`config.mk`:
```
export PLATFORM = asap7
export DESIGN_NAME = sync_fifo_ctrl
export DESIGN_NICKNAME = d
export VERILOG_FILES = /design/src/rtl/sync_fifo_ctrl.sv
export SDC_FILE = /design/constraint.sdc
export NUM_CORES = 1
export LEC_CHECK = 0
export CORE_MARGIN = 1
export CORE_UTILIZATION = 45
export CORNER = TC
export CTS_BUF_LIST = BUFx4_ASAP7_75t_R BUFx8_ASAP7_75t_R BUFx16f_ASAP7_75t_R
export DETAILED_ROUTE_END_ITERATION = 7
export DONT_BUFFER_PORTS = 1
export GPL_TIMING_DRIVEN = 0
export PLACE_DENSITY = 0.68
export RECOVER_POWER = 100
export SYNTH_ARGS = -nofsm -noshare
export SYNTH_HDL_FRONTEND = slang
export SYNTH_SLANG_ARGS = --single-unit
```
`constraint.sdc`:
```
# times in ps, capacitances in fF
create_clock -name clk -period 540 [get_ports clk]
set_input_delay 108 -clock clk [delete_from_list [all_inputs] [get_ports clk]]
set_output_delay 108 -clock clk [all_outputs]
set_load 5 [all_outputs]
```
`src/rtl/sync_fifo_ctrl.sv`:
```
// Single-clock FIFO controller over a register array with occupancy, threshold and sticky error flags.
// Read latency: one cycle (registered data_out); with FIFO_FWFT_EN defined the head word is shown combinationally.
// Backpressure: writes into a full FIFO are rejected unless a read is accepted in the same cycle; rejected requests set sticky flags.
module sync_fifo_ctrl #(
    parameter int WIDTH     = 8,
    parameter int ADDR      = 4,
    parameter int AF_THRESH = 12,
    parameter int AE_THRESH = 2
) (
    input  logic             clk,
    input  logic             reset,
    input  logic             cs,
    input  logic             we,
    input  logic             rd,
    input  logic             clr_err,
    input  logic [WIDTH-1:0] data_in,
    output logic [WIDTH-1:0] data_out,
    output logic             empty,
    output logic             full,
    output logic             almost_full,
    output logic             almost_empty,
    output logic [ADDR:0]    count,
    output logic             overflow,
    output logic             underflow
);

    localparam int            DEPTH = 1 << ADDR;
    localparam logic [ADDR:0] DEPTH_C = (ADDR+1)'(DEPTH);
    localparam logic [ADDR:0] AF_C    = (ADDR+1)'(AF_THRESH);
    localparam logic [ADDR:0] AE_C    = (ADDR+1)'(AE_THRESH);

    logic [WIDTH-1:0] mem [DEPTH];
    logic [ADDR:0]    wr_ptr;
    logic [ADDR:0]    rd_ptr;
    logic [ADDR:0]    count_next;
    logic             rd_acc;
    logic             wr_acc;
    logic             ovf_set;
    logic             unf_set;
    logic             err_clr;

    // An empty FIFO never forwards write data to a same-cycle read.
    assign rd_acc  = cs & rd & ~empty;
    assign wr_acc  = cs & we & (~full | rd_acc);
    assign ovf_set = cs & we & ~wr_acc;
    assign unf_set = cs & rd & ~rd_acc;
    assign err_clr = cs & clr_err;

    assign count_next = count + (ADDR+1)'(wr_acc) - (ADDR+1)'(rd_acc);

    always_ff @(posedge clk) begin
        if (!reset) begin
            wr_ptr       <= '0;
            rd_ptr       <= '0;
            count        <= '0;
            empty        <= 1'b1;
            full         <= 1'b0;
            almost_full  <= 1'b0;
            almost_empty <= 1'b1;
        end else begin
            if (wr_acc) wr_ptr <= wr_ptr + 1'b1;
            if (rd_acc) rd_ptr <= rd_ptr + 1'b1;
            count        <= count_next;
            empty        <= (count_next == '0);
            full         <= (count_next == DEPTH_C);
            almost_full  <= (count_next >= AF_C);
            almost_empty <= (count_next <= AE_C);
        end
    end

    // Set takes priority over clear so a same-cycle rejection is never lost.
    always_ff @(posedge clk) begin
        if (!reset) begin
            overflow  <= 1'b0;
            underflow <= 1'b0;
        end else begin
            overflow  <= ovf_set | (overflow  & ~err_clr);
            underflow <= unf_set | (underflow & ~err_clr);
        end
    end

    always_ff @(posedge clk) begin
        if (wr_acc) mem[wr_ptr[ADDR-1:0]] <= data_in;
    end

`ifdef FIFO_FWFT_EN
    assign data_out = mem[rd_ptr[ADDR-1:0]];
`else
    logic [WIDTH-1:0] data_out_r;

    always_ff @(posedge clk) begin
        if (!reset) begin
            data_out_r <= '0;
        end else if (rd_acc) begin
            data_out_r <= mem[rd_ptr[ADDR-1:0]];
        end
    end

    assign data_out = data_out_r;
`endif

endmodule

```
`asap7_excerpts/config.mk`:
```
# From asap7/config.mk (excerpt)
# The design's config.mk overrides what is set with ?=.
export DONT_USE_CELLS          = *x1p*_ASAP7* *xp*_ASAP7*
export DONT_USE_CELLS          += SDF* ICG*
export MIN_ROUTING_LAYER       ?= M2
export MIN_CLK_ROUTING_LAYER   ?= M4
export MAX_ROUTING_LAYER       ?= M7
```
`asap7_excerpts/tech.lef`:
```
# From asap7/lef/asap7_tech_1x_201209.lef (excerpt)
LAYER M1
  TYPE ROUTING ;
  DIRECTION VERTICAL ;
  PITCH 0.036 ;
  WIDTH 0.018 ;
END M1
LAYER M2
  TYPE ROUTING ;
  DIRECTION HORIZONTAL ;
  WIDTH 0.018 ;
  PITCH 0.045 0.036 ;
END M2
LAYER M3
  TYPE ROUTING ;
  DIRECTION VERTICAL ;
  PITCH 0.036 ;
  WIDTH 0.018 ;
END M3
LAYER M4
  TYPE ROUTING ;
  DIRECTION HORIZONTAL ;
  PITCH 0.048 ;
  WIDTH 0.024 ;
END M4
LAYER M5
  TYPE ROUTING ;
  DIRECTION VERTICAL ;
  PITCH 0.048 ;
  WIDTH 0.024 ;
END M5
LAYER M6
  TYPE ROUTING ;
  DIRECTION HORIZONTAL ;
  PITCH 0.064 ;
  WIDTH 0.032 ;
END M6
LAYER M7
  TYPE ROUTING ;
  DIRECTION VERTICAL ;
  PITCH 0.064 ;
  WIDTH 0.032 ;
  TYPE ROUTING ;
  DIRECTION VERTICAL ;
END M7
# From asap7/lef/asap7sc7p5t_28_R_1x_220121a.lef (excerpt)
SITE asap7sc7p5t
  CLASS CORE ;
  SIZE 0.054 BY 0.270 ;
END asap7sc7p5t
```
`asap7_excerpts/setRC.tcl`:
```
# From asap7/setRC.tcl (excerpt)
# kohm/um and fF/um, for estimates until the routed wires are extracted.
set_layer_rc -layer M2 -resistance 4.62311E-02 -capacitance 1.84542E-01
set_layer_rc -layer M3 -resistance 3.63251E-02 -capacitance 1.53955E-01
set_layer_rc -layer M4 -resistance 2.03083E-02 -capacitance 1.89434E-01
set_layer_rc -layer M5 -resistance 1.93005E-02 -capacitance 1.71593E-01
set_layer_rc -layer M6 -resistance 1.18619E-02 -capacitance 1.76146E-01
set_layer_rc -layer M7 -resistance 1.25311E-02 -capacitance 1.47030E-01
set_wire_rc -signal -resistance 3.23151E-02 -capacitance 1.73323E-01
set_wire_rc -clock -resistance 5.13971E-02 -capacitance 1.44549E-01
```
`asap7_excerpts/cells.lib`:
```
/* Parts of the Liberty data used for synthesis and timing (excerpt, values as in the source). It
   holds, for a selection of cell families, the type with the most instances after synthesis of run
   1. It also covers part of the worst setup path after synthesis of run 1. Delay tables are given
   for some arcs of that path, cut to the rows and columns near its slews and loads. Where several
   tables fit an arc's edges, the slowest sets its delay; tables that set no delay on this path are
   left out. Further tables are examples, with their first few index points only. All files have the
   units and conditions of the first. Other cells, attributes and tables are omitted. */
/* asap7/lib/NLDM/asap7sc7p5t_AO_RVT_TT_nldm_211120.lib.gz */
library (asap7sc7p5t_AO_RVT_TT_nldm_211120) {
  delay_model : table_lookup;
  capacitive_load_unit (1,ff);
  leakage_power_unit : "1pW";
  time_unit : "1ps";
  voltage_unit : "1V";
  nom_temperature : 25;
  nom_voltage : 0.7;
  operating_conditions (PVT_0P7V_25C) {
    process : 1;
    temperature : 25;
    voltage : 0.7;
  }
  lu_table_template (delay_template_7x7_x1) {
    variable_1 : input_net_transition;
    variable_2 : total_output_net_capacitance;
  }
  cell (AO21x1_ASAP7_75t_R) {
    area : 0.08748;
    leakage_power () {
      value : 121.333;
    }
    pin (Y) {
      direction : output;
      function : "(A1 * A2) + (B)";
      timing () {
        related_pin : "B";
        timing_sense : positive_unate;
        timing_type : combinational;
        when : "(!A1 * A2)";
        cell_rise (delay_template_7x7_x1) {
          index_1 ("10, 20, 40");
          index_2 ("0.72, 1.44, 2.88");
          values ( \
            "15.5146, 18.6053, 24.4576", \
            "18.483, 21.5831, 27.4473", \
            "22.6296, 25.7789, 31.7062" \
          );
        }
      }
    }
    pin (A1) {
      direction : input;
      capacitance : 0.556025;
    }
    pin (A2) {
      direction : input;
      capacitance : 0.57002;
    }
    pin (B) {
      direction : input;
      capacitance : 0.570737;
    }
  }
}
/* asap7/lib/NLDM/asap7sc7p5t_INVBUF_RVT_TT_nldm_220122.lib.gz */
library (asap7sc7p5t_INVBUF_RVT_TT_nldm_211120) {
  lu_table_template (delay_template_7x7_x1) {
    variable_1 : input_net_transition;
    variable_2 : total_output_net_capacitance;
  }
  cell (INVx1_ASAP7_75t_R) {
    area : 0.04374;
    leakage_power () {
      value : 51.1588;
    }
    pin (Y) {
      direction : output;
      function : "!A";
      timing () {
        related_pin : "A";
        timing_sense : negative_unate;
        timing_type : combinational;
        cell_fall (delay_template_7x7_x1) {
          index_1 ("10, 20, 40");
          index_2 ("0.72, 1.44, 2.88");
          values ( \
            "7.71302, 10.1596, 14.8368", \
            "10.1061, 13.3743, 18.4017", \
            "13.269, 17.8226, 24.5832" \
          );
        }
      }
    }
    pin (A) {
      direction : input;
      capacitance : 0.619928;
    }
  }
}
/* asap7/lib/NLDM/asap7sc7p5t_OA_RVT_TT_nldm_211120.lib.gz */
library (asap7sc7p5t_OA_RVT_TT_nldm_211120) {
  lu_table_template (delay_template_7x7_x1) {
    variable_1 : input_net_transition;
    variable_2 : total_output_net_capacitance;
  }
  cell (OA21x2_ASAP7_75t_R) {
    area : 0.10206;
    leakage_power () {
      value : 177.822;
    }
    pin (Y) {
      direction : output;
      function : "(A1 * B) + (A2 * B)";
    }
    pin (A1) {
      direction : input;
      capacitance : 0.554684;
    }
    pin (A2) {
      direction : input;
      capacitance : 0.584891;
    }
    pin (B) {
      direction : input;
      capacitance : 0.572654;
    }
  }
  cell (OAI21x1_ASAP7_75t_R) {
    area : 0.11664;
    pin (Y) {
      direction : output;
      function : "(!A1 * !A2) + (!B)";
      timing () {
        related_pin : "A2";
        timing_sense : negative_unate;
        timing_type : combinational;
        cell_rise (delay_template_7x7_x1) {
          index_1 ("10, 20, 40");
          index_2 ("0.72, 1.44, 2.88");
          values ( \
            "11.6909, 14.5349, 20.1832", \
            "14.1583, 17.2087, 22.8561", \
            "17.7709, 21.4119, 27.9083" \
          );
        }
      }
    }
    pin (A1) {
      direction : input;
      capacitance : 1.1124;
    }
    pin (A2) {
      direction : input;
      capacitance : 0.952497;
    }
    pin (B) {
      direction : input;
      capacitance : 1.25069;
    }
  }
}
/* asap7/lib/NLDM/asap7sc7p5t_SEQ_RVT_TT_nldm_220123.lib */
library (asap7sc7p5t_SEQ_RVT_TT_nldm_220123) {
  power_lut_template (passive_power_template_7x1) {
    variable_1 : input_transition_time;
  }
  cell (DFFHQNx1_ASAP7_75t_R) {
    area : 0.2916;
    leakage_power () {
      value : 229.737;
    }
    pin (QN) {
      direction : output;
      function : "IQN";
    }
    pin (CLK) {
      direction : input;
      capacitance : 0.474736;
      internal_power () {
        when : "(!D * !QN)";
        fall_power (passive_power_template_7x1) {
          index_1 ("5, 10");
          values ( \
            "0.573837, 0.570405" \
          );
        }
      }
    }
    pin (D) {
      direction : input;
      capacitance : 0.558822;
    }
    ff (IQN,IQNN) {
      clocked_on : "CLK";
      next_state : "!D";
    }
  }
}
/* asap7/lib/NLDM/asap7sc7p5t_SIMPLE_RVT_TT_nldm_211120.lib.gz */
library (asap7sc7p5t_SIMPLE_RVT_TT_nldm_211120) {
  lu_table_template (delay_template_7x7_x1) {
    variable_1 : input_net_transition;
    variable_2 : total_output_net_capacitance;
  }
  power_lut_template (power_template_7x7_x1) {
    variable_1 : input_transition_time;
    variable_2 : total_output_net_capacitance;
  }
  cell (AND3x1_ASAP7_75t_R) {
    area : 0.08748;
    pin (Y) {
      direction : output;
      function : "(A * B * C)";
      timing () {
        related_pin : "C";
        timing_sense : positive_unate;
        timing_type : combinational;
        cell_fall (delay_template_7x7_x1) {
          index_1 ("5, 10, 20");
          index_2 ("0.72, 1.44");
          values ( \
            "15.2217, 17.9227", \
            "17.0598, 19.7513", \
            "20.4921, 23.1757" \
          );
        }
      }
    }
    pin (A) {
      direction : input;
      capacitance : 0.589755;
    }
    pin (B) {
      direction : input;
      capacitance : 0.553015;
    }
    pin (C) {
      direction : input;
      capacitance : 0.55229;
    }
  }
  cell (NAND2x1_ASAP7_75t_R) {
    area : 0.08748;
    leakage_power () {
      value : 91.2355;
    }
    pin (Y) {
      direction : output;
      function : "(!A) + (!B)";
      timing () {
        related_pin : "B";
        timing_sense : negative_unate;
        timing_type : combinational;
        cell_rise (delay_template_7x7_x1) {
          index_1 ("10, 20, 40");
          index_2 ("0.72, 1.44");
          values ( \
            "10.162, 13.1686", \
            "13.3084, 16.7799", \
            "17.7759, 22.5123" \
          );
        }
      }
      internal_power () {
        related_pin : "B";
        rise_power (power_template_7x7_x1) {
          index_1 ("5, 10");
          index_2 ("0.72, 1.44");
          values ( \
            "0.193895, 0.201608", \
            "0.186267, 0.19231" \
          );
        }
      }
    }
    pin (A) {
      direction : input;
      capacitance : 0.990183;
    }
    pin (B) {
      direction : input;
      capacitance : 0.990331;
    }
  }
  cell (OR3x1_ASAP7_75t_R) {
    area : 0.08748;
    pin (Y) {
      direction : output;
      function : "(A) + (B) + (C)";
      timing () {
        related_pin : "B";
        timing_sense : positive_unate;
        timing_type : combinational;
        cell_fall (delay_template_7x7_x1) {
          index_1 ("10, 20");
          index_2 ("0.72, 1.44");
          values ( \
            "28.5706, 32.1562", \
            "30.9661, 34.5532" \
          );
        }
      }
    }
    pin (A) {
      direction : input;
      capacitance : 0.591509;
    }
    pin (B) {
      direction : input;
      capacitance : 0.553062;
    }
    pin (C) {
      direction : input;
      capacitance : 0.553348;
    }
  }
  cell (XNOR2x2_ASAP7_75t_R) {
    area : 0.16038;
    pin (Y) {
      direction : output;
      function : "(A * B) + (!A * !B)";
      timing () {
        related_pin : "B";
        timing_sense : negative_unate;
        timing_type : combinational;
        when : "!A";
        cell_fall (delay_template_7x7_x1) {
          index_1 ("5, 10, 20");
          index_2 ("1.44, 2.88");
          values ( \
            "34.1295, 37.7838", \
            "35.6131, 39.2336", \
            "38.2382, 41.883" \
          );
        }
      }
    }
    pin (A) {
      direction : input;
      capacitance : 0.972655;
    }
    pin (B) {
      direction : input;
      capacitance : 0.940348;
    }
  }
}
```
======== Yosys cells after proc, flatten, opt, wreduce, memory -nomap -nowiden ========
Memory sizes are Yosys's and may differ from the RTL's. A register that Yosys moved wholly into a read port is not among the register bits.
Cells that the tools add are included.
word-level totals
  register bits after elaboration ......... 21
  memory bits (writable) .................. 128
  input port bits ......................... 14
  memories ................................ 1
cells by class
  add/subtract/negate cells ............... 4
  magnitude comparators ................... 2
  equal/unequal tests ..................... 1
  mux-type cells .......................... 2
  bitwise gates (word level) .............. 17
  reduce and logical (&&, ||, !) cells .... 2
memory list
  name  words  width  read ports  clocked after memory_dff  wr ports  RTL line  text
  mem   16     8      1           1                         1         32        logic [WIDTH-1:0] mem [DEPTH];
operators by type and width
  kind                                                  count
  adder 5 x 1 -> 5 bit (second input constant)          2
  AND 1 bit                                             9
  adder 5 x 1 -> 5 bit                                  1
  equality test 5 bit (second input constant)           1
  >= comparator 5 x 4 -> 1 bit (second input constant)  1
  <= comparator 5 x 2 -> 1 bit (second input constant)  1
  logical NOT 5 bit                                     1
  inverter 1 bit                                        5
  subtractor 5 x 1 -> 5 bit                             1
  bitwise OR 1 bit                                      3
  two-way mux 1 bit                                     2
  logical NOT 1 bit                                     1

======== Depth between registers and ports, before layout ========
Gate-level depths: netlist of run 1.
  depth in word-level cells ............... 7
  gate-level depth with buffers ........... 12

======== Worst setup path after synthesis of run 1 ========
Ideal clock, no wire load.
  path kind ............................... input to register
  from .................................... input rd
  to ...................................... register empty
  setup time .............................. 21.0 ps
  arrival time ............................ 381.2 ps
  path slack .............................. 137.8 ps
  stages .................................. 12
  cell sequence ........................... NAND2x1 -> AND3x1 -> OA211x2 -> BUFx2 -> FAx1 -> AND4x1 -> AO21x1 -> XNOR2x2 -> NAND2x1 -> INVx1 -> OR3x1 -> OAI21x1
between the ends
  cells in the longest elaborated chain, start to end .. 7
RTL lines
  item                         RTL line  text
  start, declared              14        input logic rd,
  AND 1 bit * (2 in series)    43        assign rd_acc = cs & rd & ~empty;
  bitwise OR 1 bit             44        assign wr_acc = cs & we & (~full | rd_acc);
  AND 1 bit                    44
  adder 5 x 1 -> 5 bit         49        assign count_next = count + (ADDR+1)'(wr_acc) - (ADDR+1)'(rd_acc);
  subtractor 5 x 1 -> 5 bit *  49
  logical NOT 5 bit *          64        empty <= (count_next == '0);
  end signal, assigned         64
  end, declared                18        output logic empty,
Mark *: on every way between the ends. The rest lies on a longest branch, timed or not.
A chain may end at the register's enable or synchronous reset.

======== Worst setup path in the final report of run 1 ========
  from .................................... register count[0]
  to ...................................... register empty
between the ends
  cells in the longest elaborated chain, start to end .. 3
RTL lines
  item                       RTL line  text
  start, declared            22        output logic [ADDR:0] count,
  start signal, assigned     63        count <= count_next;
  adder 5 x 1 -> 5 bit       49
  subtractor 5 x 1 -> 5 bit  49
  logical NOT 5 bit          64
Every way passes these cells.

======== Use of the excerpt's cells after synthesis of run 1 ========
cells by type
  cell type         count  area of all instances (µm²)
  DFFHQNx1          155    45.198
  NAND2x1           113    9.885
  AO21x1            89     7.786
  OA21x2            85     8.675
  INVx1             64     2.799
  OR3x1             24     2.100
  XNOR2x2           9      1.443
  AND3x1            9      0.787
  OAI21x1           4      0.467
  other types (23)  261    26.594
  all cells         813    105.734

======== Worst setup path after synthesis of run 1, arc by arc ========
Ideal clock, no wire load.
start of the path
  path kind ............................... input to register
  arrival at the input port ............... 108.0 ps
arc by arc
  cell type  pins     edges       slew at the input (ps)  fanout  load (fF)  cell delay (ps)  output arrival (ps)
  NAND2x1    B->Y     rise->fall  0.0                     2       1.55       7.4              115.4
  AND3x1     C->Y     fall->fall  18.4                    1       0.49       19.1             134.5
  OA211x2    A1->Y    fall->fall  7.6                     1       0.53       29.9             164.3
  BUFx2      A->Y     fall->fall  12.5                    2       2.04       22.3             186.7
  FAx1       CI->CON  fall->rise  11.7                    3       2.53       35.0             221.7
  AND4x1     D->Y     rise->rise  66.2                    1       0.56       36.3             258.0
  AO21x1     B->Y     rise->rise  14.1                    1       0.94       17.7             275.6
  XNOR2x2    B->Y     rise->fall  13.0                    2       1.56       36.7             312.4
  NAND2x1    B->Y     fall->rise  12.5                    2       1.16       12.9             325.2
  INVx1      A->Y     rise->fall  16.6                    3       1.68       13.1             338.3
  OR3x1      B->Y     fall->fall  15.1                    1       0.95       31.0             369.3
  OAI21x1    A2->Y    fall->rise  13.5                    1       0.56       11.9             381.2
at the end point
  arrival time ............................ 381.2 ps
  data required time ...................... 519.0 ps
  path slack .............................. 137.8 ps

==> results.md, run 1 <==
- Status: completed
- Area leader, netlist: DFFHQNx1
- Die X: 17.3 µm
- Num CTS Buffers: 17
- Nets: 853
- Worst min-delay path category: primary input to flop
- IO buf count: 0
- Final-report max-slew violation count: 0
- Gate power share: 17.3%
- Syn Area/Cell: 0.130 µm²
- Most common cell after layout, fill and taps aside: DFFHQNx1
- Pleak: 115 nW
- Htree depth: 4
- Reg2Reg Setup Slack: 156 ps
- Synthesis Warnings: 1
- DRC: 0
- Internal power: 0.000742 W
- Worst skew pair latency: 110 ps
- Worst-case reg-to-reg path depth: 11
- Via Count: 7168
- Antenna fix cells: 0
- Core area: 231 µm²
- P_sw: 0.000290 W
- Final setup margin: 156 ps
- Area post-placement: 109 µm²
- Hold slack: 3.23 ps
- Final Hold Viols: 0
- Tot GR Track Use: 9.35%
- Unrepaired setup endpoints after global routing: no
- Final cycle utilization of the critical path: 71.1%
- Total congestion overflow: 0
- Die Area: 300 µm²
- DR pass1 iterations: 4
- Clock network power share: 41.1%
- DP Worst Slack: 124 ps
- Initial core utilization: 45.8%
- Synthesis-to-layout area growth: 9.71%
- CTS clk-pin slew, worst paths: 16 ps
- Nature of the critical path startpoint: flop
- Min-Delay Path Depth: 1
- Switching part of the total: 28.1%
- Routed wire length on M3: 1.09 mm
- Seq pwr share: 41.6%
- Largest net degree at the start of global routing: 17
- Slew headroom: 66.4%
- Fmax: 2600 MHz
- Total routed wirelength: 2.31 mm
- Pwr Density: 8900 mW/mm²
- Skew final: 7.86 ps
- Kind of critical path: flop to flop
- Final setup TNS: 0 ps
- M2 WL: 968 µm
- Maximum clock path buffer count: 2
- DR iter-0 viols: 174
- Critical path data arrival time: 476 ps
- Slowest cell on the critical path: DFFHQNx1
- Most used cell, CP: INVx1
- Final Setup Violations: 0
- Dominant cells by area after synthesis: DFFHQNx1, NAND2x1, OA21x2
- Mapped Area: 106 µm²
- CTS Sinks: 155
- Share of layout cells above drive strength 1: 34.8%
- Final ANT Viol Nets: 0
- Design Area, Final: 116 µm²
- Final min period: 384 ps
- Top Ports: 33
- Via-to-Cell Ratio: 7.44
- Syn nets: 828
- Max stage delay on crit path: 60 ps
- CTS tree: done
- Worst slew pin tran: 108 ps
- HPWL after DPL: 1.61 mm
- Die Ht: 17.3 µm
- Gate Count Post-Synth: 813
- Site row count: 56
- Yosys reg bits: 155
- RD Place Congestion: 0.568
- First-pass GRT wire length: 3.45 mm
- Post-synth top area share: 42.7%
- Required time of the critical path: 632 ps
- Critical-path maximum fanout: 3
- Max-cap check violation count: 0
- Sequential area share after synthesis: 42.7%
- Clock root cell: BUFx4
- Peak VDD IR: 3550 µV
- Most frequent cells in the layout: DFFHQNx1, NAND2x1, AO21x1, OA21x2, BUFx2
- Cts repair resizes: 0
- CP endpoint kind: flop
- Number of global-route vias before repair: 6311
- Wirelength per Cell: 2.40 µm
- WL M4: 205 µm
- CP Cell Sequence: INVx1 > OA211x2 > BUFx2 > FAx1 > AND4x1 > AO21x1 > XNOR2x2 > NAND2x1 > INVx1 > OR3x1 > OAI21x1
- Synth unique cells: 32
==> sequential cells by signal, summed over array words and instances, names as in the netlist <==
| register | cells |
|---|---|
| wr_ptr | 4 |
| empty | 1 |
| count | 5 |
| overflow | 1 |
| rd_ptr | 4 |
| underflow | 1 |
| almost_full | 1 |
| data_out | 8 |
| full | 1 |
| almost_empty | 1 |
| mem | 128 |
==> kinds of logic (layout without fill, tap and decap cells) <==
group / count (synthesis) / after routing / share of synthesized area (%)
buffers and inverters: 135 / 173 / 8.49
AO/OA/AOI/OAI: 244 / 244 / 24.5
AND/OR/NAND/NOR: 269 / 269 / 22.7
XOR/XNOR: 9 / 9 / 1.37
flip-flops: 155 / 155 / 42.7
adder cells (fa/ha/maj): 1 / 1 / 0.193
==> timing repair <==
| item | in CTS | in global routing |
|---|---|---|
| setup buffers | 0 | 0 |
| hold buffers | 0 | 6 |
| endpoints found under the hold margin | 0 | 21 |
==> power groups by stage <==
| stage | registers [W] | logic, W | clock network [W] |
|---|---|---|---|
| floorplan | 0.000438 | 0.000159 | 0 |
| global placement | 0.000441 | 0.000177 | 0 |
| detailed placement | 0.000440 | 0.000178 | 0 |
| CTS | 0.000430 | 0.000178 | 0.000426 |
| global route | 0.000431 | 0.000187 | 0.000437 |
| finish | 0.000429 | 0.000179 | 0.000424 |
==> per-stage QoR <==
| stage | total power, W | std cells | utilization (%) |
|---|---|---|---|
| detailed placement | 0.000618 | 925 | 47.2 |
| floorplan | 0.000597 | 813 | - |
| CTS | 0.00103 | 957 | 50.5 |
| global placement | 0.000618 | 925 | 47.2 |
| global route | 0.00105 | 963 | 50.2 |
| finish | 0.00103 | 963 | 50.2 |
==> metal layers <==
metal	part of all wire (%)	vias up	global-route usage, %
M1	-	2757	-
M2	42	3959	23.4
M3	47	400	17.9
M4	8.9	52	2.18
M5	2.0	0	2.26
M6	0	0	0
M7	0	-	0
==> synth_stat cells <==
| library cell | n |
|---|---|
| AOI221x1 | 10 |
| BUFx3 | 18 |
| AND5x1 | 1 |
| OAI22x1 | 1 |
| OAI21x1 | 4 |
| NAND2x1 | 113 |
| BUFx12f | 2 |
| INVx1 | 64 |
| OR2x2 | 3 |
| NAND3x1 | 1 |
| OA21x2 | 85 |
| AND4x1 | 5 |
| AO21x1 | 89 |
| AO221x1 | 14 |
| OR3x2 | 1 |
| OR4x1 | 3 |
| AO32x1 | 2 |
| AND3x4 | 1 |
| XNOR2x2 | 9 |
| OR5x1 | 1 |
| BUFx6f | 4 |
| INVx2 | 1 |
| OA211x2 | 39 |
| AND3x1 | 9 |
| BUFx4f | 2 |
| AND2x2 | 51 |
| NOR2x1 | 55 |
| DFFHQNx1 | 155 |
| BUFx2 | 44 |
| FAx1 | 1 |
| NAND2x2 | 1 |
| OR3x1 | 24 |
==> area by class of cell <==
class	count	area, µm²
buffer	70	5.10
clock buffer	19	5.88
multi-input combinational	523	51.4
fill	1193	115
inverter	65	2.84
timing repair buffer	6	0.437
tap	112	3.27
clock inverter	13	1.85
sequential	155	45.2
==> path summary, 6_finish.rpt <==
kind,from,end
max,count[0]$_SDFF_PN0_,empty$_SDFF_PN1_
min reg2reg,mem[12][4]$_DFFE_PP_,mem[12][4]$_DFFE_PP_
max reg2reg,count[0]$_SDFF_PN0_,empty$_SDFF_PN1_
min,data_in[2],mem[3][2]$_DFFE_PP_
==> critical path: cells and delay by family (launching register included) <==
family	cells	cell delay (ps)
adder cells (fa/ha/maj)	1	37
AO/OA/AOI/OAI	3	79
AND/OR/NAND/NOR	3	83
flip-flops	1	60
buffers and inverters	3	69
XOR/XNOR	1	38
No activity file was read; power rests on OpenSTA's default activity.
==> run 2, diff against run 1 <==
--- a/config.mk
+++ b/config.mk
@@ -5,6 +5,7 @@
 export SDC_FILE = /design/constraint.sdc
 export NUM_CORES = 1
 export LEC_CHECK = 0
+export ABC_AREA = 1
 export CORE_MARGIN = 1
 export CORE_UTILIZATION = 45
 export CORNER = TC
==> constraint.sdc (replaced) <==
# times in ps, capacitances in fF
create_clock -name clk -period 370 [get_ports clk]
set_input_delay 74 -clock clk [delete_from_list [all_inputs] [get_ports clk]]
set_output_delay 74 -clock clk [all_outputs]
set_load 5 [all_outputs]
==> results.md, run 2 <==
- Status: completed
- Unrepaired setup endpoints after global routing: no
- Site row count: 56
- Critical path data arrival time: 449 ps
- Core area: 232 µm²
- Die X: 17.4 µm
- Cell with the most instances after synthesis: AO21x1
- Nature of the critical path startpoint: flop
- Pwr Density: 13400 mW/mm²
- Max stage delay on crit path: 58 ps
- Final-report max-slew violation count: 0
- Ys flop type: DFFHQNx1
- DP Worst Slack: 11.8 ps
- Nets: 906
- Most instantiated cells after synthesis: AO21x1, DFFHQNx1, NOR2x1, INVx1, OA21x2
- M2 WL: 999 µm
- Gate Count Post-Synth: 844
- Post-synth top area share: 42.3%
- First-pass GRT wire length: 3.62 mm
- CTS tree: done
- CTS Sinks: 155
- Worst min-delay path category: primary input to flop
- Most common cell after layout, fill and taps aside: AO21x1
- WL M4: 217 µm
- Htree depth: 4
- Required time of the critical path: 462 ps
- Critical-path maximum fanout: 10
- Fmax: 2800 MHz
- Final setup margin: 13.0 ps
- Post-CTS setup buffers: 0
- DRC: 0
- Skew final: 6.76 ps
- Slew headroom: 65.6%
- Area of the multi-input gates: 52.6 µm²
- Register area: 45.2 µm²
- Routed wire length on M3: 1.13 mm
- Via Count: 7358
- Share of layout cells above drive strength 1: 22.2%
- DR pass1 iterations: 3
- Wirelength per Cell: 2.35 µm
- CP Cell Sequence: INVx1 > AO21x1 > INVx1 > AND3x2 > NAND2x1 > BUFx2 > NAND2x1 > OA21x2
- Largest net degree at the start of global routing: 17
- Sequential area share after synthesis: 42.3%
- Synth unique cells: 29
- Die Area: 303 µm²
- Initial core utilization: 46.0%
- Final Setup Violations: 0
- RD Place Congestion: 0.564
- Via-to-Cell Ratio: 7.26
- Final setup TNS: 0 ps
- Final Hold Viols: 0
- Tot GR Track Use: 9.73%
- Worst slew pin tran: 110 ps
- Die Ht: 17.4 µm
- HPWL after DPL: 1.60 mm
- Ys async rst share: 0%
- Max-cap check violation count: 0
- Max FFs per register: 128
- DR iter-0 viols: 152
- CTS clk-pin slew, worst paths: 15 ps
- Synthesis-to-layout area growth: 10.7%
- Slowest cell on the critical path: DFFHQNx1
- Total routed wirelength: 2.38 mm
- Synthesis Warnings: 1
- Syn Area/Cell: 0.126 µm²
- Peak VDD IR: 5300 µV
- Final min period: 357 ps
- Total congestion overflow: 0
- Syn nets: 859
- Most frequent cells in the layout: AO21x1, DFFHQNx1, NOR2x1, INVx1, BUFx2
- Kind of critical path: flop to flop
- Worst skew pair latency: 107 ps
- Final cycle utilization of the critical path: 96.5%
- IO buf count: 0
- Hold slack: 3.82 ps
- CP endpoint kind: flop
- Num CTS Buffers: 17
- Number of global-route vias before repair: 6522
- Fillers: 1183
- Top Ports: 33
- Clock root cell: BUFx4
- Mapped Area: 107 µm²
- Dominant cells by area after synthesis: DFFHQNx1, AO21x1, NOR2x1
- Final ANT Viol Nets: 0
- Yosys reg bits: 155
- Area leader, netlist: DFFHQNx1
- Antenna fix cells: 0
- Pleak: 112 nW
- Maximum clock path buffer count: 2
-- run 2: cell types whose count changed after synthesis, sizes merged, moves of 9 or more --
cell / delta
BUF: -16
AO221: -14
AND2: -40
INV: +11
NOR2: +64
OA21: -17
AOI221: -10
NAND2: -48
OA211: -39
XNOR2: -9
AO21: +99
AOI21: +51
-- run 2: final timing paths --
kind,slack [ps],start,endpoint,depth (start not counted)
max,13,full$_SDFF_PN0_,mem[12][3]$_DFFE_PP_,8
min,4,data_in[4],mem[12][4]$_DFFE_PP_,3
max reg2reg,13,full$_SDFF_PN0_,mem[12][3]$_DFFE_PP_,8
min reg2reg,58,wr_ptr[3]$_SDFFE_PN0P_,wr_ptr[3]$_SDFFE_PN0P_,1
-- run 2: critical path, delay by kind of cell (launching register included) --
| kind | cells | cell delay (ps) |
|---|---|---|
| buffers and inverters | 3 | 111 |
| AO/OA/AOI/OAI | 2 | 72 |
| flip-flops | 1 | 58 |
| AND/OR/NAND/NOR | 3 | 95 |
-- run 2: cells by family (layout without fill, tap and decap cells) --
kind of cell / count (synthesis) / in the layout / synth area share (%)
xor+xnor: 4 / 4 / 0.601
compound gates: 314 / 314 / 28.3
flops: 155 / 155 / 42.3
fa+ha+maj: 1 / 1 / 0.191
buf+inv: 130 / 188 / 7.66
simple gates: 240 / 240 / 20.9
-- run 2: report_power, final --
part | internal, W | switching (W) | leakage [nW]
Sequential | 0.000596 | 0.0000441 | 34.3
Clock | 0.000395 | 0.000215 | 10.9
Combinational | 0.000146 | 0.000184 | 66.6
Total | 0.00114 | 0.000443 | 112
-- run 2: metal layers --
metal | part of all wire (%) | GRT usage, % | vias up
M1 | - | - | 2863
M2 | 42 | 24.7 | 4050
M3 | 47 | 18.7 | 405
M4 | 9.1 | 2.33 | 40
M5 | 1.6 | 1.82 | 0
M6 | 0 | 0 | 0
M7 | 0 | 0 | -
-- run 2: final cells by class --
class | instances | share of cell area (%)
multi-input combinational | 559 | 44.6
buffer | 54 | 3.83
clock buffer | 25 | 5.80
inverter | 76 | 2.81
sequential | 155 | 38.3
clock inverter | 5 | 0.259
timing repair buffer | 28 | 1.73
tap | 112 | 2.76
-- run 2: through the flow --
step	utilization, %	cell area [µm²]	power (W)	instances
CTS	51.3	119	0.00158	1010
global route	50.9	118	0.00162	1014
global placement	47.4	110	0.000978	956
finish	50.9	118	0.00158	1014
floorplan	-	107	0.000941	844
detailed placement	47.4	110	0.000979	956
-- run 2: timing repair --
action	in CTS	in global routing
hold buffers	24	4
endpoints found under the hold margin	29	6
resized for setup	0	0
